**src/rtl/pq_pkg.sv**
```systemverilog
// Shared definitions for the instruction prefetch queue: fetch FSM encoding
// and the instruction length decode applied to the oldest queued byte.
package pq_pkg;

    localparam logic [1:0] ST_IDLE  = 2'd0;
    localparam logic [1:0] ST_WAIT  = 2'd1;
    localparam logic [1:0] ST_DRAIN = 2'd2;

    // Opcodes with a high nibble of D, E or F carry a 16-bit extension.
    function automatic logic [2:0] instr_len(input logic [7:0] b0);
        return (b0 >= 8'hD0) ? 3'd4 : 3'd2;
    endfunction

endpackage

```
**src/rtl/pq_fifo.sv**
```systemverilog
// Byte circular buffer: 2-byte push, 2/4-byte pop, 4-byte head window with
// bytes beyond the current fill level forced to zero.
module pq_fifo #(
    parameter int unsigned DEPTH = 8
) (
    input  logic                     clk,
    input  logic                     rst_n,
    input  logic                     clear,
    input  logic                     push,
    input  logic [15:0]              push_data,
    input  logic                     pop,
    input  logic                     pop4,
    output logic [$clog2(DEPTH):0]   count,
    output logic [31:0]              peek
);

    localparam int unsigned AW = $clog2(DEPTH);

    logic [7:0]    mem [DEPTH];
    logic [AW-1:0] rd_ptr;
    logic [AW-1:0] wr_ptr;
    logic [AW:0]   push_n;
    logic [AW:0]   pop_n;

    assign push_n = push ? (AW+1)'(2) : '0;
    assign pop_n  = pop ? (pop4 ? (AW+1)'(4) : (AW+1)'(2)) : '0;

    always_ff @(posedge clk) begin
        if (push && !clear) begin
            mem[wr_ptr]          <= push_data[15:8];
            mem[wr_ptr + AW'(1)] <= push_data[7:0];
        end
    end

    // Pointers wrap naturally because DEPTH is a power of two.
    always_ff @(posedge clk or negedge rst_n) begin
        if (!rst_n) begin
            rd_ptr <= '0;
            wr_ptr <= '0;
            count  <= '0;
        end else if (clear) begin
            rd_ptr <= '0;
            wr_ptr <= '0;
            count  <= '0;
        end else begin
            rd_ptr <= rd_ptr + pop_n[AW-1:0];
            wr_ptr <= wr_ptr + push_n[AW-1:0];
            count  <= count + push_n - pop_n;
        end
    end

    always_comb begin
        peek = '0;
        for (int unsigned i = 0; i < 4; i++) begin
            if (count > (AW+1)'(i))
                peek[8*(3-i) +: 8] = mem[rd_ptr + AW'(i)];
        end
    end

endmodule

```
**src/rtl/prefetch_queue.sv**
```systemverilog
// Instruction prefetch queue: fetches 16-bit words into a byte FIFO and hands
// the decoder 2- or 4-byte instructions through a registered ack/window pair.
module prefetch_queue
    import pq_pkg::*;
#(
    parameter int unsigned DEPTH   = 8,
    parameter logic [15:0] RST_ADR = 16'h0000
) (
    input  logic        clk,
    input  logic        rst_n,
    input  logic        rqi_p,
    output logic        aki_n,
    output logic [31:0] cmd,
    output logic        mem_rq_p,
    input  logic        mem_ak_n,
    output logic [15:0] mem_adr,
    input  logic [15:0] mem_din,
    input  logic        flush_p,
    input  logic [15:0] flush_adr
);

    localparam int unsigned CW = $clog2(DEPTH) + 1;

    logic [1:0]    state;
    logic [15:0]   flush_lat;
    logic [15:0]   flush_even;
    logic [CW-1:0] fifo_count;
    logic [31:0]   peek;
    logic [2:0]    head_len;
    logic          ack_ok;
    logic          push;
    logic          pop;
    logic          pop4;
    logic          room;

    assign flush_even = flush_adr & 16'hFFFE;
    assign head_len   = instr_len(peek[31:24]);
    assign ack_ok     = rqi_p && !aki_n && !flush_p && (fifo_count >= CW'(head_len));
    // The head cannot move while aki_n is high, so cmd still describes it.
    assign pop        = aki_n && !flush_p;
    assign pop4       = (instr_len(cmd[31:24]) == 3'd4);
    assign push       = (state == ST_WAIT) && mem_ak_n && !flush_p;
    assign room       = (fifo_count <= CW'(DEPTH - 2));

    pq_fifo #(
        .DEPTH(DEPTH)
    ) u_fifo (
        .clk       (clk),
        .rst_n     (rst_n),
        .clear     (flush_p),
        .push      (push),
        .push_data (mem_din),
        .pop       (pop),
        .pop4      (pop4),
        .count     (fifo_count),
        .peek      (peek)
    );

    always_ff @(posedge clk or negedge rst_n) begin
        if (!rst_n) begin
            aki_n <= 1'b0;
            cmd   <= '0;
        end else begin
            aki_n <= ack_ok;
            if (ack_ok)
                cmd <= peek;
        end
    end

    always_ff @(posedge clk or negedge rst_n) begin
        if (!rst_n) begin
            state     <= ST_IDLE;
            mem_rq_p  <= 1'b0;
            mem_adr   <= RST_ADR;
            flush_lat <= '0;
        end else begin
            case (state)
                ST_IDLE: begin
                    if (flush_p) begin
                        mem_adr <= flush_even;
                    end else if (room) begin
                        mem_rq_p <= 1'b1;
                        state    <= ST_WAIT;
                    end
                end
                ST_WAIT: begin
                    // A flush coinciding with the ack drops the data immediately.
                    if (mem_ak_n) begin
                        mem_rq_p <= 1'b0;
                        state    <= ST_IDLE;
                        mem_adr  <= flush_p ? flush_even : mem_adr + 16'd2;
                    end else if (flush_p) begin
                        flush_lat <= flush_even;
                        state     <= ST_DRAIN;
                    end
                end
                ST_DRAIN: begin
                    if (mem_ak_n) begin
                        mem_rq_p <= 1'b0;
                        state    <= ST_IDLE;
                        mem_adr  <= flush_p ? flush_even : flush_lat;
                    end else if (flush_p) begin
                        flush_lat <= flush_even;
                    end
                end
                default: begin
                    mem_rq_p <= 1'b0;
                    state    <= ST_IDLE;
                end
            endcase
        end
    end

endmodule

```
**config.mk**
```make
export PLATFORM = asap7
export DESIGN_NAME = prefetch_queue
export DESIGN_NICKNAME = d
export VERILOG_FILES = /design/src/rtl/pq_pkg.sv /design/src/rtl/pq_fifo.sv /design/src/rtl/prefetch_queue.sv
export SDC_FILE = /design/constraint.sdc
export NUM_CORES = 1
export LEC_CHECK = 0
export BUFFER_PORTS_ARGS = -buffer_cell BUFx4_ASAP7_75t_R
export CAP_MARGIN = 20
export CORE_ASPECT_RATIO = 0.6
export CORE_MARGIN = 1.2
export CORE_UTILIZATION = 54
export CORNER = BC
export DETAILED_ROUTE_END_ITERATION = 16
export PLACE_DENSITY = 0.86
export SLEW_MARGIN = 25
export SYNTH_ARGS = -nofsm -noshare
export SYNTH_HDL_FRONTEND = slang
export SYNTH_HIERARCHICAL = 1
export SYNTH_MINIMUM_KEEP_SIZE = 0
export SYNTH_SLANG_ARGS = --single-unit
export TNS_END_PERCENT = 100
```
**constraint.sdc**
```tcl
# times in ps, capacitances in fF
create_clock -name clk -period 265 [get_ports clk]
set_input_delay 0 -clock clk [delete_from_list [all_inputs] [get_ports clk]]
set_output_delay 0 -clock clk [all_outputs]
set_load 10 [all_outputs]
```
# == Word level (Yosys, flattened, before mapping) ==
# Memories as Yosys holds them, arrays and structs flattened. A register that Yosys moved wholly into a read port is not among the register bits.
# Index checks and enable logic that the tools add are counted.
# totals
inputBits,37
out_inout_bits,50
wordCells,85
ramBits,64
n_memories,1
ff_bits,78
# classes
n_lt_le_gt_ge,8
n_mux,30
eq_ne,10
n_addsub,9
bitwise_logic,1
n_reduce_logical,17
# mem_list
name,depth,word_bits,read_ports,rd_ports_with_merged_regs,write_ports,line_no,text
u_fifo.mem,8,8,4,1,2,pq_fifo.sv:19,logic [7:0] mem [DEPTH];
# ops
cell,n
16-bit two-way mux,5
16-bit case mux with 3 select lines,1
8-bit two-way mux,4
"16-bit by 2-bit adder with 16-bit output, second input constant",1
"8-bit >= comparator, second input constant",2
3-bit two-way mux,5
2-bit two-way mux,6
"2-bit != test, second input constant",5
"4-bit by 1-bit greater-than comparator with 1-bit output, second input constant",2
"4-bit by 2-bit greater-than comparator with 1-bit output, second input constant",2
4-bit two-way mux,2
4-bit AND reduction,2
1-bit logical AND,7
"3-bit by 1-bit adder with 3-bit output, second input constant",2
"3-bit by 2-bit adder with 3-bit output, second input constant",2
3-bit adder,2
2-bit case mux with 3 select lines,1
1-bit two-way mux,5
4-bit adder,1
4-bit by 3-bit >= comparator with 1-bit output,1
"4-bit by 3-bit less-or-equal comparator with 1-bit output, second input constant",1
4-bit subtractor,1
"3-bit == test, second input constant",1
1-bit zero test,3
11 further kinds,11

# == Logic depth before layout (Yosys ltp) ==
# logic_depth
ltp_word,7
mapped_depth,12
ltp_nobuf,10

# == By module ==
# Netlist, hierarchy kept.
# modules_own_cells
mod,area_per_inst_um2,instances,cells_per_inst,seq_area_each_um2
pq_fifo,57.387,1,465,21.316
prefetch_queue,57.299,1,423,25.777

# == Least setup slack after synthesis ==
# Ideal clock, no wire load.
# synth_timing
path_type,register to register
start,register state[0]
end,register u_fifo.count[3]
setup_ps,14.6
t_required_ps,250.4
slack_ps,-26.6
period_less_slack_ps,291.6
stages_incl_launch_ff,11
n_path_buf,1
arrival_time_ps,277.0
path_cell_list,DFFASRHQNx1 INVx1 BUFx2 AND3x1 AND2x2 FAx1 INVx1 FAx1 XNOR2x2 XNOR2x2 AND2x2
# synth_between
elab_chain_cells,7
# synth_rtl
element,line_no,text
from (decl),prefetch_queue.sv:24,logic [1:0] state;
from (signal assigned),prefetch_queue.sv:72,state <= ST_IDLE;
from (signal assigned),prefetch_queue.sv:83,state <= ST_WAIT;
from (signal assigned),prefetch_queue.sv:90,state <= ST_IDLE;
2-bit by 1-bit == test with 1-bit output,prefetch_queue.sv:42,assign push = (state == ST_WAIT) && mem_ak_n && !flush_p;
1-bit logical AND (2 in series),prefetch_queue.sv:42,
net push,prefetch_queue.sv:31,logic push;
2-bit two-way mux,pq_fifo.sv:25,assign push_n = push ? (AW+1)'(2) : '0;
4-bit adder,pq_fifo.sv:48,count <= count + push_n - pop_n;
4-bit subtractor,pq_fifo.sv:48,
4-bit two-way mux,pq_fifo.sv:41,end else if (clear) begin
to (signal assigned),pq_fifo.sv:48,
to (decl),pq_fifo.sv:13,"output logic [$clog2(DEPTH):0] count,"
# The timed path passes the listed nets, and every way through them passes these cells.
# A chain may end at the register's enable or synchronous reset.

# == Worst setup path after layout ==
# layout_timing
start,register u_fifo.rd_ptr[1]
end,register cmd[12]
# layout_between
elab_chain_cells,6
elab_cells_between_ends,8
classes_between,add/sub: 1; order compare: 2; mux: 3; reduce/logical: 1; memory: 1
# layout_rtl
element,line_no,text
from (decl),pq_fifo.sv:20,logic [AW-1:0] rd_ptr;
from (signal assigned),pq_fifo.sv:46,rd_ptr <= rd_ptr + pop_n[AW-1:0];
memory read 8 x 8 bit,--,
8-bit two-way mux,pq_fifo.sv:55,if (count > (AW+1)'(i))
net peek[30],prefetch_queue.sv:28,logic [31:0] peek;
8-bit >= comparator,pq_pkg.sv:11,return (b0 >= 8'hD0) ? 3'd4 : 3'd2;
3-bit two-way mux,pq_pkg.sv:11,
4-bit by 3-bit >= comparator with 1-bit output,prefetch_queue.sv:38,assign ack_ok = rqi_p && !aki_n && !flush_p && (fifo_count >= CW'(head_len));
1-bit logical AND,prefetch_queue.sv:38,
to (signal assigned),prefetch_queue.sv:66,cmd <= peek;
to (decl),prefetch_queue.sv:13,"output logic [31:0] cmd,"
# The timed path passes the listed nets, and every way through them passes these cells.

==> impl_metrics.csv <==
group,metric,value,unit
final_layout,design_area,145.7,um^2
place,dp_cells,1092,
floorplan,fp.coreArea,207.4,um^2
clock_network,cts_tree,"done",
synth,synth_area_leader_cell,"DFFASRHQNx1",
timing,whs,0.8667,ps
timing,layout_min_cycle_time,259.4,ps
final_layout,final_nets,1235,
pwr,sw_frac_of_total,40.53,%
worst_setup_path,crit_chain,"BUFx6f > OA211x2 > OA21x2 > OA211x2 > OAI21x1 > AND4x2 > BUFx10 > NOR2x1 > AO21x1",
pwr,irDropWorstVdd,13.02,mV
clock_network,cts_max_level,4,
grt,grt_overflow,0,
clock_network,cts_buffer_depth,2,
timing,setup-violations-final,0,
timing,max_freq,3.855,GHz
route,route.vias.total,9338,
synth,synthSimpleGateAreaFrac,19.22,%
worst_setup_path,crit_buf_inv,2,
worst_setup_path,crit_cells,9,
final_layout,fin_cells,1291,
clock_network,path_clk_slew,13,ps
worst_setup_path,startpoint,"u_fifo/rd_ptr[1]",
worst_setup_path,cp-endpoint,"cmd[12]",
timing,slew_viol_final,0,
clock_network,clock-root-buffer,"BUFx4",
synth,yosys.area_share.adder,0.4704,%
floorplan,ios,87,
pwr,power.density,30840,mW/mm^2
synth,synth_xor_area_share,1.398,%
synth,synthTopCellsByCount,"126 x INVx1, 124 x NAND2x1, 89 x OA21x2",
route,drc_errors,0,
worst_setup_path,cpMaxStageDelayCell,"DFFASRHQNx1",
synth,yosys_most_used_dff,"DFFASRHQNx1",
worst_setup_path,cp.arrival,317,ps
worst_setup_path,r2r-end,"cmd[12]",
synth,synth_compound_area_share,27.85,%
timing,relSlewSlack,61.12,%
pwr,power.net_switching,1.821,mW
worst_setup_path,cp_data_required_time,323,ps
worst_setup_path,worst-path-max-fanout,32,
clock_network,insertion_delay,65,ps
worst_setup_path,critPathCaptureType,"flip-flop",
worst_setup_path,r2r_start,"u_fifo/rd_ptr[1]",
route,via_per_inst,7.233,
floorplan,die_w,21.21,um
floorplan,row_count,41,
pwr,power,4.493,mW
run,drv_cap,0,
synth,netlist-cell-type-count,38,
grt,grt_pass1_wl,4167,um
timing,fin_skew,5.506,ps
final_layout,num_antenna_cells,0,
pwr,p_int,2.672,mW
final_layout,synthToLayoutAreaGrowth,27.03,%
worst_setup_path,crit_top_cell,"OA211x2",
grt,grt_pass1_vias,7988,
floorplan,die_y,13.69,um
clock_network,cts_buffers,17,
worst_setup_path,crit_family,"compound AO/OA/AOI/OAI gates",
clock_network,clock_sinks,139,
floorplan,start_util,55.29,%
pwr,p_leak,85.38,nW
timing,rsz0062_at_grt,"true",
final_layout,layout-drive-gt1-share,42.68,%
worst_hold_path,hp-class,"input pin to flip-flop",
synth,synthesis.area,114.7,um^2
worst_setup_path,reg2reg_depth,9,
synth,yosysMostFrequentCell,"INVx1",
pwr,power_frac_clock,19.4,%
timing,post-route-period-util,97.88,%
synth,syn_inst,888,
outcome,outcome,"finished clean",
synth,avgSynthCellArea,0.1292,um^2
route,drtAntennaViolNets,0,
place,port_buffers,85,
grt,grt_usage,11.04,%
route,routedWlPerCell,2.086,um
route,drt-initial-drc-count,337,
route,first_pass_iters,4,
synth,yosys-top-cells-area,"DFFASRHQNx1 25%, DFFHQNx1 16%, NAND2x1 9.5%, OA21x2 7.9%, OA211x2 7.3%",
synth,yosysWarnings,33,
place,place_area,126.3,um^2
timing,tightest_slew,124.4,ps
floorplan,die-area,290.4,um^2
synth,synth-seq-cells,139,
place,gp_congestion,0.5770,
place,dp.final_hpwl,1751,um
synth,seq_area_frac_synth,41.06,%
pwr,pwr-share-seq,31.0,%
route,wirelength,2693,um
pwr,pwr-share-comb,49.5,%
synth,synth_top_cell_area_share,24.79,%
worst_setup_path,cp-start-kind,"flip-flop",
timing,hold_viol,0,
worst_setup_path,reg2reg_setup_slack,6,ps
worst_setup_path,cpPeakStageDelay,49,ps
synth,synth_comb_area_leader,"compound AO/OA/AOI/OAI gates",
worst_setup_path,crit_type,"flip-flop to flip-flop",
grt,grt_max_degree,76,
synth,async_flop_share,53.96,%
==> flip-flops by register name, indices dropped and copies added, names as in the netlist, 2 cells and up <==
register	count
cmd	32
u_fifo/mem	64
u_fifo/count	3
u_fifo/rd_ptr	2
flush_lat	16
state	2
u_fifo/wr_ptr	2
mem_adr	16
==> how the worst min path moves through the flow <==
stage	cells past startpoint	slack, ps	startpoint	end
floorplan	0	-17	rst_n	aki_n
CTS	5	0.7	rqi_p	aki_n
global route	5	0.06	rqi_p	aki_n
global placement	2	22	flush_adr[5]	flush_lat[5]
finish	5	0.9	rqi_p	aki_n
detailed placement	2	22	flush_adr[15]	flush_lat[15]
==> final cells by class <==
cell class | count | area, um^2
clock inverters | 13 | 2.566
repair buffers | 278 | 24.16
tie cells | 76 | 3.324
fillers | 948 | 61.75
well taps | 82 | 2.391
flip-flops and latches | 139 | 47.09
inverters | 129 | 5.788
clock buffers | 19 | 4.039
multi-input cells | 555 | 56.32
==> power groups by stage <==
stage | Combinational (mW) | Sequential (mW) | Clock [mW]
final | 2.22 | 1.39 | 0.874
after global routing | 2.30 | 1.41 | 0.903
after CTS | 2.19 | 1.39 | 0.873
after detailed placement | 2.04 | 1.41 | 0
after global placement | 2.02 | 1.41 | 0
after floorplan | 1.67 | 1.38 | 0
==> per-stage QoR <==
stage	util [%]	setup slack [ps]	setup TNS [ps]
5_1_grt	70.23	-0.5900	-0.9587
3_5_place_dp	60.91	12.07	0
4_1_cts	69.75	8.868	0
3_3_place_gp	60.91	13.05	0
2_1_floorplan	-	-0.8512	-0.8512
6_report	70.23	5.613	0
==> layer usage <==
metal | up-vias | routed length (um) | global-route usage, %
M5 | 0 | 65 | 2.227
M7 | - | 0 | 0
M1 | 3498 | - | -
M4 | 80 | 480 | 4.807
M2 | 4919 | 1049 | 30.02
M3 | 841 | 1098 | 17.85
M6 | 0 | 0 | 0
==> worst reg2reg max path, stage by stage (launching register included) <==
cell	delay (ps)
DFFASRHQNx1	49
BUFx6f	23
OA211x2	34
OA21x2	19
OA211x2	28
OAI21x1	10
AND4x2	32
BUFx10	23
NOR2x1	19
AO21x1	17
==> layout by cell type (no fill, tap or decap), drive strengths merged, types with 2 or more instances in the layout <==
master,synthesis,final
INV,129,137
XNOR2,10,10
OR3,13,13
OR2,4,4
AND2,14,14
OA21,89,89
OA211,72,72
AO32,11,11
AND3,6,6
AO21,73,73
AOI22,13,13
AOI221,3,3
AOI21,3,3
DFFHQN,64,64
OR4,11,11
OAI21,6,6
CKINVDC,0,5
NOR2,72,72
BUF,62,297
NAND2,124,124
TIEHI,2,75
AO22,18,18
DFFASRHQN,75,75
AND4,2,2
FA,2,2
OAI22,5,5
==> logic make-up (layout without fill, tap and decap cells) <==
family                     Yosys count  after routing
AOI/OAI and AO/OA                  294            294
buffers and inverters              191            439
DFF                                139            139
xor gates and xnor gates            10             10
adders and majority gates            3              3
and+or+nand+nor                    248            248
other                                3             76
==> timing repair <==
item,4_1_cts,5_1_grt
gates resized for setup,0,1
hold endpoints to repair,213,17
hold buffers,161,3
setup buffers,0,1
setup endpoints to repair,0,9
Note: power is estimated with default switching activity, not from simulation.
